==> src/rtl/pipe_ripple_adder_n.sv <==
// Pipelined ripple-carry adder/subtractor, STAGE_BITS resolved per stage, with valid/ready stall.
// Optional signed-overflow output enabled by defining PIPE_ADDER_OVF_EN.
module pipe_ripple_adder_n #(
    parameter int WIDTH      = 16,
    parameter int STAGE_BITS = 4
) (
    input  logic             clk,
    input  logic             rst,
    input  logic             in_valid,
    output logic             in_ready,
    input  logic [WIDTH-1:0] a,
    input  logic [WIDTH-1:0] b,
    input  logic             cin,
    input  logic             sub,
    output logic             out_valid,
    input  logic             out_ready,
    output logic [WIDTH-1:0] s,
    output logic             cout
`ifdef PIPE_ADDER_OVF_EN
    ,
    output logic             ovf
`endif
);

    localparam int NSTAGE = WIDTH / STAGE_BITS;

    if ((STAGE_BITS < 1) || (WIDTH % STAGE_BITS != 0)) begin : g_bad_width
        $error("pipe_ripple_adder_n: WIDTH must be a non-zero multiple of STAGE_BITS");
    end

    // Stage k holds the full operand word (upper slices act as skew registers)
    // and the sum word with slices 0..k already resolved.
    logic [NSTAGE-1:0] v_q, v_n;
    logic [NSTAGE-1:0] c_q, c_n;
    logic [WIDTH-1:0]  a_q [NSTAGE];
    logic [WIDTH-1:0]  b_q [NSTAGE];
    logic [WIDTH-1:0]  s_q [NSTAGE];
    logic [WIDTH-1:0]  a_n [NSTAGE];
    logic [WIDTH-1:0]  b_n [NSTAGE];
    logic [WIDTH-1:0]  s_n [NSTAGE];

    logic [WIDTH-1:0]  ai, bi, si;
    logic              ci, vi;
    logic [STAGE_BITS:0] part;
    logic              adv;

`ifdef PIPE_ADDER_OVF_EN
    logic ovf_q, ovf_n;
`endif

    assign out_valid = v_q[NSTAGE-1];
    assign adv       = !out_valid || out_ready;
    assign in_ready  = adv;
    assign s         = s_q[NSTAGE-1];
    assign cout      = c_q[NSTAGE-1];

    always_comb begin
        v_n  = '0;
        c_n  = '0;
        ai   = '0;
        bi   = '0;
        si   = '0;
        ci   = 1'b0;
        vi   = 1'b0;
        part = '0;
        for (int k = 0; k < NSTAGE; k++) begin
            a_n[k] = '0;
            b_n[k] = '0;
            s_n[k] = '0;
        end
`ifdef PIPE_ADDER_OVF_EN
        ovf_n = 1'b0;
`endif
        for (int k = 0; k < NSTAGE; k++) begin
            if (k == 0) begin
                ai = a;
                bi = b ^ {WIDTH{sub}};
                ci = sub | cin;
                si = '0;
                vi = in_valid;
            end else begin
                ai = a_q[k-1];
                bi = b_q[k-1];
                ci = c_q[k-1];
                si = s_q[k-1];
                vi = v_q[k-1];
            end
            part = {1'b0, ai[k*STAGE_BITS +: STAGE_BITS]}
                 + {1'b0, bi[k*STAGE_BITS +: STAGE_BITS]}
                 + {{STAGE_BITS{1'b0}}, ci};
            si[k*STAGE_BITS +: STAGE_BITS] = part[STAGE_BITS-1:0];
            a_n[k] = ai;
            b_n[k] = bi;
            s_n[k] = si;
            c_n[k] = part[STAGE_BITS];
            v_n[k] = vi;
`ifdef PIPE_ADDER_OVF_EN
            // Carry into the MSB is recovered from the MSB sum bit and its operands.
            if (k == NSTAGE - 1) begin
                ovf_n = ai[WIDTH-1] ^ bi[WIDTH-1] ^ part[STAGE_BITS-1] ^ part[STAGE_BITS];
            end
`endif
        end
    end

    always_ff @(posedge clk or posedge rst) begin
        if (rst) begin
            v_q <= '0;
            c_q <= '0;
            for (int k = 0; k < NSTAGE; k++) begin
                a_q[k] <= '0;
                b_q[k] <= '0;
                s_q[k] <= '0;
            end
        end else if (adv) begin
            v_q <= v_n;
            c_q <= c_n;
            for (int k = 0; k < NSTAGE; k++) begin
                a_q[k] <= a_n[k];
                b_q[k] <= b_n[k];
                s_q[k] <= s_n[k];
            end
        end
    end

`ifdef PIPE_ADDER_OVF_EN
    always_ff @(posedge clk or posedge rst) begin
        if (rst) begin
            ovf_q <= 1'b0;
        end else if (adv) begin
            ovf_q <= ovf_n;
        end
    end

    assign ovf = ovf_q;
`endif

endmodule

==> config.mk <==
export PLATFORM = asap7
export DESIGN_NAME = pipe_ripple_adder_n
export DESIGN_NICKNAME = d
export VERILOG_FILES = /design/src/rtl/pipe_ripple_adder_n.sv
export SDC_FILE = /design/constraint.sdc
export NUM_CORES = 1
export LEC_CHECK = 0
export BUFFER_PORTS_ARGS = -buffer_cell BUFx4_ASAP7_75t_R
export CAP_MARGIN = 5
export CORE_ASPECT_RATIO = 1.2
export CORE_UTILIZATION = 25
export CORNER = WC
export DETAILED_ROUTE_END_ITERATION = 6
export RECOVER_POWER = 25
export SLEW_MARGIN = 40
export SYNTH_ARGS = -nofsm -noshare
export SYNTH_HDL_FRONTEND = slang
export SYNTH_SLANG_ARGS = --single-unit
==> constraint.sdc <==
# times in ps, capacitances in fF
create_clock -name clk -period 905 [get_ports clk]
set_input_delay 45.25 -clock clk [delete_from_list [all_inputs] [get_ports clk]]
set_output_delay 45.25 -clock clk [all_outputs]
set_load 0.5 [all_outputs]
==> asap7_excerpts/config.mk <==
# Some lines of asap7/config.mk
# A value set with ?= is a default, which the design's own settings replace.
export DONT_USE_CELLS          = *x1p*_ASAP7* *xp*_ASAP7*
export DONT_USE_CELLS          += SDF* ICG*
export IO_PLACER_H             ?= M4
export IO_PLACER_V             ?= M5
export MIN_ROUTING_LAYER       ?= M2
export MIN_CLK_ROUTING_LAYER   ?= M4
export MAX_ROUTING_LAYER       ?= M7
==> asap7_excerpts/tech.lef <==
# Some lines of asap7/lef/asap7_tech_1x_201209.lef
LAYER M1
  TYPE ROUTING ;
  DIRECTION VERTICAL ;
  PITCH 0.036 ;
  WIDTH 0.018 ;
END M1
LAYER M2
  TYPE ROUTING ;
  DIRECTION HORIZONTAL ;
  WIDTH 0.018 ;
  PITCH 0.045 0.036 ;
END M2
LAYER M3
  TYPE ROUTING ;
  DIRECTION VERTICAL ;
  PITCH 0.036 ;
  WIDTH 0.018 ;
END M3
LAYER M4
  TYPE ROUTING ;
  DIRECTION HORIZONTAL ;
  PITCH 0.048 ;
  WIDTH 0.024 ;
END M4
LAYER M5
  TYPE ROUTING ;
  DIRECTION VERTICAL ;
  PITCH 0.048 ;
  WIDTH 0.024 ;
END M5
LAYER M6
  TYPE ROUTING ;
  DIRECTION HORIZONTAL ;
  PITCH 0.064 ;
  WIDTH 0.032 ;
END M6
LAYER M7
  TYPE ROUTING ;
  DIRECTION VERTICAL ;
  PITCH 0.064 ;
  WIDTH 0.032 ;
  TYPE ROUTING ;
  DIRECTION VERTICAL ;
END M7
# Some lines of asap7/lef/asap7sc7p5t_28_R_1x_220121a.lef
SITE asap7sc7p5t
  CLASS CORE ;
  SIZE 0.054 BY 0.270 ;
END asap7sc7p5t
==> asap7_excerpts/setRC.tcl <==
# Some lines of asap7/setRC.tcl
# kohm/um and fF/um, for estimates until the routed wires are extracted.
set_layer_rc -layer M2 -resistance 4.62311E-02 -capacitance 1.84542E-01
set_layer_rc -layer M3 -resistance 3.63251E-02 -capacitance 1.53955E-01
set_layer_rc -layer M4 -resistance 2.03083E-02 -capacitance 1.89434E-01
set_layer_rc -layer M5 -resistance 1.93005E-02 -capacitance 1.71593E-01
set_layer_rc -layer M6 -resistance 1.18619E-02 -capacitance 1.76146E-01
set_layer_rc -layer M7 -resistance 1.25311E-02 -capacitance 1.47030E-01
set_wire_rc -signal -resistance 3.23151E-02 -capacitance 1.73323E-01
set_wire_rc -clock -resistance 5.13971E-02 -capacitance 1.44549E-01
==> asap7_excerpts/cells.lib <==
/* Parts of the Liberty data used for synthesis and timing (excerpt, values as in the source). It
   holds, for a selection of cell families, the type with the most instances after synthesis of run
   1. Some cells of the worst setup path after layout of run 1 are included. Delay tables are given
   for some arcs of that path. Further tables are examples, with their first few index points only.
   Units and nominal conditions, the same in each file, are given once. Everything else is left out.
   */
/* asap7/lib/NLDM/asap7sc7p5t_INVBUF_RVT_SS_nldm_220122.lib.gz */
library (asap7sc7p5t_INVBUF_RVT_SS_nldm_211120) {
  delay_model : table_lookup;
  capacitive_load_unit (1,ff);
  leakage_power_unit : "1pW";
  time_unit : "1ps";
  voltage_unit : "1V";
  nom_temperature : 100;
  nom_voltage : 0.63;
  operating_conditions (PVT_0P63V_100C) {
    process : 1;
    temperature : 100;
    voltage : 0.63;
  }
  lu_table_template (delay_template_7x7_x1) {
    variable_1 : input_net_transition;
    variable_2 : total_output_net_capacitance;
  }
  cell (BUFx2_ASAP7_75t_R) {
    area : 0.0729;
    pin (Y) {
      direction : output;
      function : "A";
      timing () {
        related_pin : "A";
        timing_sense : positive_unate;
        timing_type : combinational;
        cell_fall (delay_template_7x7_x1) {
          index_1 ("5, 10, 20, 40, 80, 160, 320");
          index_2 ("1.44, 2.88, 5.76, 11.52, 23.04, 46.08, 92.16");
          values ( \
            "27.6902, 32.3373, 40.2369, 54.6986, 82.7959, 138.678, 250.223", \
            "29.3422, 33.9744, 41.8852, 56.3616, 84.4575, 140.361, 251.908", \
            "32.9584, 37.607, 45.5072, 60.0092, 88.1342, 144.035, 255.588", \
            "39.9892, 44.6455, 52.5143, 66.8659, 94.9252, 150.788, 262.339", \
            "51.0861, 56.051, 64.2226, 78.8034, 106.827, 162.144, 273.686", \
            "65.5947, 71.0918, 79.6918, 94.6481, 122.853, 178.479, 288.892", \
            "84.2326, 90.3932, 99.7744, 115.247, 143.56, 199.475, 310.949" \
          );
        }
      }
    }
    pin (A) {
      direction : input;
      capacitance : 0.5065;
      rise_capacitance : 0.5065;
      fall_capacitance : 0.506375;
    }
  }
  cell (INVx1_ASAP7_75t_R) {
    area : 0.04374;
    leakage_power () {
      value : 707.158;
    }
    pin (Y) {
      direction : output;
      function : "!A";
    }
    pin (A) {
      direction : input;
      capacitance : 0.578766;
      rise_capacitance : 0.578766;
      fall_capacitance : 0.578112;
    }
  }
  cell (INVx4_ASAP7_75t_R) {
    area : 0.08748;
    pin (Y) {
      direction : output;
      function : "!A";
      timing () {
        related_pin : "A";
        timing_sense : negative_unate;
        timing_type : combinational;
        cell_fall (delay_template_7x7_x1) {
          index_1 ("5, 10, 20, 40, 80, 160, 320");
          index_2 ("2.88, 5.76, 11.52, 23.04, 46.08, 92.16, 184.32");
          values ( \
            "7.70976, 11.2413, 18.2451, 32.2159, 60.1782, 116.112, 227.898", \
            "9.56496, 13.1347, 20.1504, 34.0861, 62.0793, 117.882, 229.699", \
            "12.7485, 16.8706, 24.0388, 38.1007, 66.0984, 121.776, 233.512", \
            "17.1784, 22.9865, 31.6428, 45.6489, 73.6816, 129.7, 241.129", \
            "23.169, 31.2518, 43.417, 60.9618, 89.1489, 144.35, 255.389", \
            "31.1597, 42.3885, 59.3723, 84.2743, 119.596, 175.844, 287.706", \
            "41.7039, 57.6585, 81.3109, 115.935, 165.69, 236.954, 350.07" \
          );
        }
      }
    }
    pin (A) {
      direction : input;
      capacitance : 2.17094;
      rise_capacitance : 2.17094;
      fall_capacitance : 2.16903;
    }
  }
}
/* asap7/lib/NLDM/asap7sc7p5t_SEQ_RVT_SS_nldm_220123.lib */
library (asap7sc7p5t_SEQ_RVT_SS_nldm_220123) {
  power_lut_template (passive_power_template_7x1) {
    variable_1 : input_transition_time;
  }
  cell (DFFASRHQNx1_ASAP7_75t_R) {
    area : 0.37908;
    leakage_power () {
      value : 4004.39;
    }
    pin (QN) {
      direction : output;
      function : "IQN";
    }
    pin (CLK) {
      direction : input;
      capacitance : 0.433982;
      rise_capacitance : 0.433982;
      fall_capacitance : 0.433396;
      internal_power () {
        when : "(!D * !RESETN * !SETN * !QN)";
        rise_power (passive_power_template_7x1) {
          index_1 ("5, 10");
          values ( \
            "0.212268, 0.210696" \
          );
        }
      }
    }
    pin (D) {
      direction : input;
      capacitance : 0.527811;
      rise_capacitance : 0.527811;
      fall_capacitance : 0.521693;
    }
    pin (RESETN) {
      direction : input;
      capacitance : 0.704025;
      rise_capacitance : 0.704025;
      fall_capacitance : 0.701066;
    }
    pin (SETN) {
      direction : input;
      capacitance : 1.02641;
      rise_capacitance : 1.02641;
      fall_capacitance : 1.0259;
    }
    ff (IQN,IQNN) {
      clear : "!SETN";
      clocked_on : "CLK";
      next_state : "!D";
      preset : "!RESETN";
    }
  }
}
/* asap7/lib/NLDM/asap7sc7p5t_SIMPLE_RVT_SS_nldm_211120.lib.gz */
library (asap7sc7p5t_SIMPLE_RVT_SS_nldm_211120) {
  power_lut_template (power_template_7x7_x1) {
    variable_1 : input_transition_time;
    variable_2 : total_output_net_capacitance;
  }
  cell (AND2x2_ASAP7_75t_R) {
    area : 0.08748;
    leakage_power () {
      value : 2258.46;
    }
    pin (Y) {
      direction : output;
      function : "(A * B)";
      internal_power () {
        related_pin : "B";
        rise_power (power_template_7x7_x1) {
          index_1 ("5, 10, 20");
          index_2 ("1.44, 2.88, 5.76");
          values ( \
            "0.138848, 0.144898, 0.150271", \
            "0.13715, 0.142799, 0.148319", \
            "0.133599, 0.138831, 0.144043" \
          );
        }
      }
    }
    pin (A) {
      direction : input;
      capacitance : 0.447496;
      rise_capacitance : 0.447496;
      fall_capacitance : 0.437154;
    }
    pin (B) {
      direction : input;
      capacitance : 0.490388;
      rise_capacitance : 0.489888;
      fall_capacitance : 0.490388;
    }
  }
}
Word level (Yosys, flattened, before mapping)
Cells that the tools add are included.
{"block": "totals", "out_inout_bits": 19, "register_bits": 144, "input_bits": 38, "elab_cells": 24}
{"block": "classes", "n_reduce_logical": 2, "n_bitwise": 2, "add_sub_neg": 8}
{"op": "4-bit by 4-bit adder with 5-bit output", "n": 4}
{"op": "5-bit by 1-bit adder with 5-bit output", "n": 4}
{"op": "16-bit bitwise XOR", "n": 1}
{"op": "1-bit logical NOT", "n": 1}
{"op": "1-bit logical OR", "n": 1}
{"op": "1-bit bitwise OR", "n": 1}

Depth between registers and ports, before layout
Gate-level depths: netlist of run 1.
{"block": "depth", "ltp_word": 3, "depth_mapped": 9, "depth_no_buf": 8}

Least setup slack after synthesis of run 1
OpenSTA, ideal clock, no wires.
{"block": "synth_timing", "path_type": "input to register", "from": "input port sub", "to": "register s_q (netlist bit s_n[35])", "stages": 9, "path_buffers": 3, "required_time_ps": 894.4, "setup_ps": 10.6, "path_slack_ps": 442.7, "arrival_time_ps": 451.7, "path_cell_list": "BUFx6f -> BUFx2 -> XNOR2x2 -> FAx1 -> AND2x2 -> MAJx2 -> OR4x1 -> OA211x2 -> BUFx6f"}
{"block": "synth_between", "elab_chain_len": 3, "word_cells_on_any_way": 4, "classes_between": "2 x add/sub; 2 x bitwise"}
{"item": "start, declared", "line_no": "14", "text": "input logic sub,"}
{"item": "16-bit bitwise XOR", "line_no": "77", "text": "bi = b ^ {WIDTH{sub}};"}
{"item": "4-bit by 4-bit adder with 5-bit output", "line_no": "89", "text": "+ {1'b0, bi[k*STAGE_BITS +: STAGE_BITS]}"}
{"item": "5-bit by 1-bit adder with 5-bit output *", "line_no": "90", "text": "+ {{STAGE_BITS{1'b0}}, ci};"}
{"item": "end signal, assigned by index", "line_no": "121", "text": "s_q[k] <= s_n[k];"}
{"item": "end, declared", "line_no": "37", "text": "logic [WIDTH-1:0] s_q [NSTAGE];"}
Every way passes the cells marked *; elsewhere a longest branch is shown, timed or not.
A chain may end at the register's enable or synchronous reset.

Worst setup path after layout of run 1
{"block": "layout_timing", "from": "register v_q[3]", "to": "output port in_ready"}
{"block": "layout_between", "elab_chain_len": 2}
{"item": "start, declared", "line_no": "33", "text": "logic [NSTAGE-1:0] v_q, v_n;"}
{"item": "start signal, assigned", "line_no": "116", "text": "v_q <= v_n;"}
{"item": "1-bit logical NOT", "line_no": "52", "text": "assign adv = !out_valid || out_ready;"}
{"item": "1-bit logical OR", "line_no": "52"}
{"item": "end, declared", "line_no": "10", "text": "output logic in_ready,"}
No other way between the ends.

The excerpt's cells in the synthesized netlist of run 1
{"cell": "DFFASRHQNx1", "n": 96, "area_um2": 36.392}
{"cell": "AND2x2", "n": 43, "area_um2": 3.762}
{"cell": "INVx1", "n": 43, "area_um2": 1.881}
{"cell": "BUFx2", "n": 20, "area_um2": 1.458}
{"cell": "types not in the excerpt (17)", "n": 206, "area_um2": 23.124}
{"cell": "total", "n": 408, "area_um2": 66.616}

Cell delays on the worst setup path of the routed design of run 1
Extracted parasitics: loads include the wires, and delays are computed at the effective capacitance, not at the whole load.
{"block": "layout_path_start", "path_type": "register to output", "launch_clock_arrival_ps": 94.8}
{"cell": "DFFASRHQNx1", "arc": "CLK->QN", "edge_in_out": "rise->fall", "input_wire_delay_ps": 0.0, "input_transition_ps": 42.3, "load_cap_fF": 1.67, "arc_delay_ps": 105.0}
{"cell": "NOR2x1", "arc": "A->Y", "edge_in_out": "fall->rise", "input_wire_delay_ps": 0.1, "input_transition_ps": 47.4, "load_cap_fF": 2.92, "arc_delay_ps": 39.3}
{"cell": "INVx4", "arc": "A->Y", "edge_in_out": "rise->fall", "input_wire_delay_ps": 0.2, "input_transition_ps": 52.2, "load_cap_fF": 18.09, "arc_delay_ps": 42.1}
{"cell": "BUFx12f", "arc": "A->Y", "edge_in_out": "fall->fall", "input_wire_delay_ps": 1.2, "input_transition_ps": 59.4, "load_cap_fF": 21.05, "arc_delay_ps": 45.4}
{"cell": "BUFx2", "arc": "A->Y", "edge_in_out": "fall->fall", "input_wire_delay_ps": 2.1, "input_transition_ps": 33.5, "load_cap_fF": 4.91, "arc_delay_ps": 47.7}
{"cell": "BUFx6f", "arc": "A->Y", "edge_in_out": "fall->fall", "input_wire_delay_ps": 0.3, "input_transition_ps": 33.2, "load_cap_fF": 10.55, "arc_delay_ps": 40.5}
{"cell": "BUFx6f", "arc": "A->Y", "edge_in_out": "fall->fall", "input_wire_delay_ps": 1.4, "input_transition_ps": 27.6, "load_cap_fF": 10.44, "arc_delay_ps": 38.6}
{"cell": "BUFx4", "arc": "A->Y", "edge_in_out": "fall->fall", "input_wire_delay_ps": 1.6, "input_transition_ps": 27.2, "load_cap_fF": 0.62, "arc_delay_ps": 43.2}
{"block": "layout_capture", "arrival_time_ps": 503.6, "required_time_ps": 859.8, "path_slack_ps": 356.2}

==> results_dict.tcl, run 1 <==
set metrics [dict create \
    final.period_utilization 0.606 \
    slew_violations 0 \
    route.detailed.drc 0 \
    cts_buffer_depth 2 \
    routed.top_layer "M5" \
    grt_usage 0.0396 \
    routedWlPerCell_um 1.42 \
    hp-class "in -> reg" \
    ant_nets 0 \
    num-fill-cells 1207 \
    path_cells "NOR2x1 -> INVx4 -> BUFx12f -> BUFx2 -> BUFx6f -> BUFx6f -> BUFx4" \
    grt_pass1_vias 3679 \
    path_clk_slew_ps 44 \
    max_freq_ghz 1.82 \
    root_buffer "BUFx4" \
    dp_hpwl_um 724 \
    syn_area_um2 66.6 \
    vias_per_cell 5.34 \
    vias 3789 \
    dr.pass1.iters 2 \
    gp_congestion 0.500 \
    overflow 0 \
    crit_slowest_cell "DFFASRHQNx1" \
    die-area_um2 336 \
    period_needed_ps 549 \
    synth_area_per_cell_um2 0.163 \
    htreeDepth 3 \
    reg2reg_setup_slack_ps 454 \
    relSlewSlack 0.258 \
    die_x_um 16.9 \
    fp-row-count 65 \
    grt_max_degree 65 \
    power_leakage_nw 713 \
    setup.worst_path.class "reg -> out" \
    p_per_area_nw_per_um2 5100 \
    path_max_fanout 27 \
    crit_arrival_ps 504 \
    n_antenna_cell 0 \
    rsz0062_at_grt "no" \
    io-pin-count 57 \
    yosysSeqAreaShare 0.546 \
    status "finished, final reports clean" \
    io_buffers 56 \
    cts_tree "built" \
    numCtsBuffers 9 \
    peakVddDrop_mv 1.03 \
    cp-start-kind "flop" \
    setup_viol 0 \
    timing.hold.ws_ps 8.34 \
    wirelength_m2_um 434 \
    drv_cap 0 \
    slowest_delay_ps 105 \
    yosys_warnings 1 \
    final.setup.tns_ps 0 \
    fin_util 0.320 \
    finalHoldViolations 0 \
    dr.first_iter.drc_count 103 \
    syn_inst 408 \
    ys_seq_elements 96 \
    cts_setup_buffers 0 \
    drt_wl_total_um 1010 \
    synth_cell_types 21 \
    dieHeight_um 19.9 \
    syn_to_final_growth_pct 25.2 \
    core_um2 261 \
    insertion_delay_ps 96 \
    drive_gt1_frac 0.359 \
    cts_sinks 96 \
    crit_path_end_kind "output pin" \
    worst_pin_slew_ps 237 \
    nets 623 \
    wl_m4_um 61 \
    fin_worst_skew_ps 6.90 \
    m3_length_um 464 \
    grt_first_pass_wirelength_um 1710 \
    path_common_cell "BUFx6f" \
    start_util 0.256 \
    cp_data_required_time_ps 860 \
]
[metal layers]
metal / track usage / vias up
M7: 0 / -
M3: 0.0744 / 125
M5: 0.0172 / 0
M2: 0.0905 / 2139
M1: - / 1489
M4: 0.0129 / 36
M6: 0 / 0
[state kept, by name, summed over array words and instances, names as in the netlist]
signal  count
a_n        20
ai          4
s_n        24
c_q         4
bi          4
b_n        20
v_q         4
s          16
[cell usage in the layout, fill, tap and decap left out, drive strengths merged, types with 3 or more instances in the layout]
cell	count
NOR2	29
OA21	26
OA211	3
XNOR2	8
TIEHI	96
XOR2	17
MAJ	9
AOI21	34
BUF	94
FA	11
AO21	34
NAND2	27
DFFASRHQN	96
AND2	43
INV	48
[per-stage QoR]
| stage | worst slack, ps | cell area (um^2) | cells | total power, mW |
|---|---|---|---|---|
| final | 356 | 83.4 | 709 | 0.425 |
| after global routing | 335 | 83.4 | 709 | 0.445 |
| after CTS | 339 | 82.3 | 702 | 0.426 |
| after detailed placement | 436 | 79.4 | 672 | 0.373 |
| after global placement | 419 | 78.9 | 670 | 0.369 |
| after floorplan | 411 | 70.8 | 503 | 0.338 |
[worst max-delay path, delay by kind of cell, from the launching register on]
family                 cells  cell delay [ps]
AND/OR/NAND/NOR            1               39
buffers and inverters      6              258
flip-flops                 1              105
[where the power goes]
group / switching, mW / leakage, nW / internal [mW] / total, mW
combinational: 0.0784 / 443 / 0.104 / 0.183
clock: 0.0334 / 27.0 / 0.0204 / 0.0539
sequential: 0.0266 / 244 / 0.161 / 0.188
total: 0.138 / 713 / 0.286 / 0.425
[final cells by class]
cell class / count / area [um^2] / share of cell area
Clock inverter: 5 / 0.685 / 0.00822
Multi-Input combinational cell: 244 / 26.4 / 0.317
Tap cell: 130 / 3.79 / 0.0455
Inverter: 44 / 1.98 / 0.0238
Clock buffer: 11 / 1.17 / 0.0140
Timing Repair Buffer: 83 / 8.76 / 0.105
Sequential cell: 96 / 36.4 / 0.436
Tie cell: 96 / 4.20 / 0.0504
[repair_timing]
action | CTS | global route
hold endpoints to repair | 39 | 5
resized for setup | 0 | 0
hold buffers | 14 | 1
[cells by family after synthesis]
kind of cell    count (synthesis)  synth area share
compound gates                 99             0.153
xor+xnor                       25            0.0602
other cells                     1          0.000657
fa+ha+maj                      20            0.0514
flops                          96             0.546
buf+inv                        67            0.0567
simple gates                  100             0.132
[path summary, 6_finish.rpt]
kind | endpoint | startpoint | depth (start not counted)
setup / recovery | in_ready | v_q[3] | 7
hold / removal | s_n[33] | a[1] | 3
setup reg to reg | s[15] | ai[12] | 8
hold reg to reg | s_n[4] | s_n[20] | 1
max in group asynchronous | bi[13] | rst | 6
min in group asynchronous | s[0] | rst | 4
[Yosys cell counts]
cell / number / area [um^2]
AND2x2: 43 / 3.76
INVx1: 43 / 1.88
DFFASRHQNx1: 96 / 36.4
OA211x2: 3 / 0.350
OA22x2: 1 / 0.146
NAND2x1: 27 / 2.36
TIEHIx1: 1 / 0.0437
AO21x1: 34 / 2.97
BUFx6f: 2 / 0.292
OAI21x1: 1 / 0.117
XOR2x2: 17 / 2.73
BUFx3: 1 / 0.0875
AOI21x1: 34 / 3.97
XNOR2x2: 8 / 1.28
BUFx2: 20 / 1.46
INVx2: 1 / 0.0583
FAx1: 11 / 2.25
OR4x1: 1 / 0.102
MAJx2: 9 / 1.18
NOR2x1: 29 / 2.54
OA21x2: 26 / 2.65
(Power assumes the default switching activity.)
==> inputs of run 2 (changes only) <==
clock period = 470 ps   (was 905 ps; I/O delays follow)
==> results_dict.tcl, run 2 (synthesized netlist as in run 1, its figures left out) <==
set metrics [dict create \
    status "complete, but fails checks" \
    failed_checks "slew limit" \
    grt_pass1_vias 3816 \
    slew_violations 38 \
    timing.hold.ws_ps 13.0 \
    numCtsBuffers 9 \
    crit_path_end_kind "flop" \
    die_x_um 16.9 \
    sequentialPowerShare 0.439 \
    endpoint "s_n[11]" \
    cp-start-kind "flop" \
    max_freq_ghz 2.26 \
    drt_wl_total_um 1040 \
    drv_cap 0 \
    vias_per_cell 5.26 \
    fin_worst_skew_ps 7.20 \
    startpoint "a_n[24]" \
    overflow 0 \
    insertion_delay_ps 98 \
    switching_share 0.329 \
    largest_reg_flops 24 \
    p_int_uw 553 \
    routedWlPerCell_um 1.42 \
    r2r-end "s_n[11]" \
    most-common-layout-cells "DFFASRHQNx1 (96), TIEHIx1 (96), BUFx4 (65)" \
    grt_usage 0.0411 \
    nets 649 \
    worst_pin_slew_ps 492 \
    dp_hpwl_um 754 \
    dieHeight_um 19.9 \
    grt_first_pass_wirelength_um 1790 \
    grt_max_degree 45 \
    p_per_area_nw_per_um2 9730 \
    crit_arrival_ps 513 \
    clockPowerShare 0.138 \
    core_um2 261 \
    dp_worst_setup_slack_ps 28.6 \
    setup.worst_path.class "reg -> reg" \
    power_frac_comb 0.423 \
    power_leakage_nw 726 \
    setup_viol 0 \
    syn_to_final_growth_pct 27.2 \
    hp-class "in -> reg" \
    drive_gt1_frac 0.387 \
    root_buffer "BUFx4" \
    route.detailed.drc 0 \
    ant_nets 0 \
    p_sw_uw 271 \
    period_needed_ps 442 \
    dr.first_iter.drc_count 113 \
    power_uw 825 \
    final.period_utilization 0.940 \
    peakVddDrop_mv 2.05 \
    io_buffers 56 \
    path_max_fanout 2 \
    reg2reg_setup_slack_ps 28 \
    gp_congestion 0.499 \
    cts_sinks 96 \
    die-area_um2 336 \
    dr.pass1.iters 2 \
    fp-row-count 65 \
    reg2regPathDepth 8 \
    vias 3864 \
    r2r-start "a_n[24]" \
    n_antenna_cell 0 \
    cts_tree "built" \
    cts_setup_buffers 0 \
    fin_util 0.325 \
    num-fill-cells 1213 \
    io-pin-count 57 \
    final.setup.tns_ps 0 \
    finalHoldViolations 0 \
    setup_slack_ps 28.1 \
    path_clk_slew_ps 43 \
    rsz0062_at_grt "no" \
    cp_data_required_time_ps 541 \
    relSlewSlack -0.536 \
    htreeDepth 3 \
    cts_buffer_depth 2 \
    start_util 0.256 \
]
run 2: cell types whose count changed in the layout (fill, tap and decap cells not counted), sizes merged:
cell	before	now
BUF	94	120
run 2: repair_timing:
item | CTS | global route
resized for setup | 0 | 0
hold buffers | 41 | 1
endpoints found under the hold margin | 61 | 1
run 2: final cells by class:
cell class,count,area (um^2),share of cell area
Multi-Input combinational cell,244,26.4,0.312
Clock buffer,11,1.30,0.0153
Tap cell,130,3.79,0.0447
Inverter,44,1.98,0.0234
Timing Repair Buffer,109,9.91,0.117
Tie cell,96,4.20,0.0495
Clock inverter,5,0.773,0.00912
Sequential cell,96,36.4,0.429
run 2: worst min path at each step:
stage | from | to | slack, ps | cells past startpoint
after detailed placement | a[11] | a_n[43] | 72 | 2
after CTS | a[0] | s_n[32] | 0.6 | 4
after floorplan | a[4] | a_n[36] | 34 | 1
final | b[0] | s_n[32] | 13 | 4
after global placement | a[9] | a_n[41] | 72 | 2
after global routing | b[11] | b_n[43] | 5 | 4
run 2: routing by layer:
layer | track usage | vias to the layer above | wire length (um)
M1 | - | 1539 | -
M2 | 0.0910 | 2172 | 439
M3 | 0.0802 | 116 | 500
M4 | 0.0125 | 37 | 54
M5 | 0.0183 | 0 | 48
M6 | 0 | 0 | 0
M7 | 0 | - | 0
run 2: power by group through the flow:
stage               clock [mW]  combinational (mW)  sequential, mW
global placement             0               0.346           0.369
finish                   0.114               0.349           0.362
detailed placement           0               0.349           0.370
CTS                      0.117               0.354           0.363
global route             0.123               0.372           0.369
floorplan                    0               0.286           0.364
run 2: critical path, stage by stage (launching register included):
cell and delay, ps:
DFFASRHQNx1 93, INVx1 33, FAx1 35, INVx1 26, FAx1 43, FAx1 51, XNOR2x2 65, XNOR2x2 43
AO21x1 26
run 2: metrics by stage:
stage	cells	instance area [um^2]
floorplan	503	70.8
global placement	677	79.7
detailed placement	677	79.7
CTS	734	84.7
global route	735	84.8
finish	735	84.8
==> inputs of run 3 (changes only) <==
clock period = 395 ps   (was 470 ps; I/O delays follow)
==> results_dict.tcl, run 3 (synthesized netlist as in run 1, its figures left out) <==
set metrics [dict create \
    drv_cap 0 \
    setup_viol 7 \
    grt_usage 0.0416 \
    grt_pass1_vias 3854 \
    p_per_area_nw_per_um2 11700 \
    critPathTopFamily "adder cells" \
    cp_data_required_time_ps 466 \
    dp_hpwl_um 753 \
    slowest_delay_ps 99 \
    worst-path-buf-inv 2 \
    dr.pass1.iters 2 \
    r2r-end "s[15]" \
    fp-row-count 65 \
    start_util 0.256 \
    n_antenna_cell 0 \
    syn_to_final_growth_pct 29.3 \
    setup_slack_ps -39.8 \
    die-area_um2 336 \
    cts_sinks 96 \
    power_leakage_nw 752 \
    overflow 0 \
    nets 665 \
    crit_arrival_ps 506 \
    fin_util 0.331 \
    slew_violations 33 \
    setup.worst_path.class "reg -> reg" \
    vias 3953 \
    path_cells "INVx2 -> FAx1 -> INVx1 -> FAx1 -> FAx1 -> XNOR2x2 -> XNOR2x2 -> AO21x1" \
    finalHoldViolations 0 \
    numCtsBuffers 9 \
    cts_buffer_depth 2 \
    dp_worst_setup_slack_ps -47.1 \
    core_um2 261 \
    path_max_fanout 2 \
    path_clk_slew_ps 47 \
    num-fill-cells 1219 \
    insertion_delay_ps 98 \
    peakVddDrop_mv 2.60 \
    crit_slowest_cell "DFFASRHQNx1" \
    grt_first_pass_wirelength_um 1810 \
    grt_max_degree 45 \
    min_to "b_n[38]" \
    reg2regPathDepth 8 \
    min_path_cells 4 \
    reg2reg_setup_slack_ps -40 \
    fin_worst_skew_ps 8.03 \
    relSlewSlack -0.339 \
    io_buffers 56 \
    hp-class "in -> reg" \
    rsz0062_at_grt "yes" \
    cts_tree "built" \
    crit_path_end_kind "flop" \
    ant_nets 0 \
    cp-start-kind "flop" \
    largest_reg_flops 24 \
    dr.first_iter.drc_count 75 \
    max_freq_ghz 2.30 \
    seqCellArea_um2 36.4 \
    wirelength_m2_um 455 \
    final.period_utilization 1.10 \
    io-pin-count 57 \
    hold_start "b[6]" \
    root_buffer "BUFx4" \
    most-common-layout-cells "DFFASRHQNx1 (96), TIEHIx1 (96), BUFx4 (65)" \
    worst_pin_slew_ps 428 \
    status "complete, but fails checks" \
    htreeDepth 3 \
    failed_checks "slew limit, setup timing" \
    multiInputGateArea_um2 26.5 \
    wl_m4_um 54 \
    vias_per_cell 5.26 \
    drt_wl_total_um 1070 \
    m3_length_um 513 \
    path_common_cell "FAx1" \
    period_needed_ps 435 \
    r2r-start "c_q[2]" \
    drive_gt1_frac 0.417 \
    gp_congestion 0.508 \
    routedWlPerCell_um 1.42 \
    die_x_um 16.9 \
    dieHeight_um 19.9 \
    route.detailed.drc 0 \
]
## run 3: worst max path at each step
stage | start | cells past startpoint | end
3_3_place_gp | ai[12] | 8 | s[15]
2_1_floorplan | a_n[24] | 8 | s_n[11]
6_report | c_q[2] | 8 | s[15]
3_5_place_dp | ai[12] | 8 | s[15]
5_1_grt | a_n[36] | 8 | s_n[23]
4_1_cts | c_q[2] | 8 | s[15]
## run 3: repair_timing
item | in CTS | in global routing
hold buffers | 42 | 0
resized for setup | 11 | 3
setup endpoints to repair | 8 | 9
setup buffers | 2 | 1
hold endpoints to repair | 56 | 0
pin swaps | 5 | 4
cloned | 0 | 1
## run 3: area by class of cell
class,instances,share of cell area
Sequential cell,96,0.422
Multi-Input combinational cell,244,0.307
Timing Repair Buffer,124,0.131
Tie cell,96,0.0487
Tap cell,130,0.0440
Inverter,44,0.0245
Clock buffer,11,0.0151
Clock inverter,5,0.00677
Timing Repair inverter,1,0.000677
## run 3: power breakdown
group | leakage [nW] | internal (mW) | switching [mW]
registers | 244 | 0.370 | 0.0630
logic | 475 | 0.251 | 0.186
clock network | 33.0 | 0.0551 | 0.0812
total | 752 | 0.675 | 0.330
## run 3: metal layers
layer / vias up / share of wire / GRT usage
M7: - / 0 / 0
M4: 37 / 0.051 / 0.0128
M1: 1571 / - / -
M5: 0 / 0.042 / 0.0161
M6: 0 / 0 / 0
M3: 109 / 0.48 / 0.0828
M2: 2236 / 0.43 / 0.0917
## run 3: per-stage QoR
| stage | setup TNS (ps) | power (mW) | instance area [um^2] | cells | hold slack [ps] |
|---|---|---|---|---|---|
| floorplan | -80.7 | 0.774 | 71.1 | 503 | 30.3 |
| global placement | -199 | 0.866 | 80.8 | 689 | 67.0 |
| detailed placement | -235 | 0.869 | 80.8 | 689 | 67.5 |
| CTS | -296 | 1.01 | 86.0 | 749 | 3.50 |
| global route | -334 | 1.05 | 86.2 | 751 | 1.13 |
| finish | -217 | 1.01 | 86.2 | 751 | 7.28 |
## run 3: worst min-delay path: stages
cell	delay (ps)
BUFx2	19
BUFx4	31
XOR2x2	38
AO21x1	28
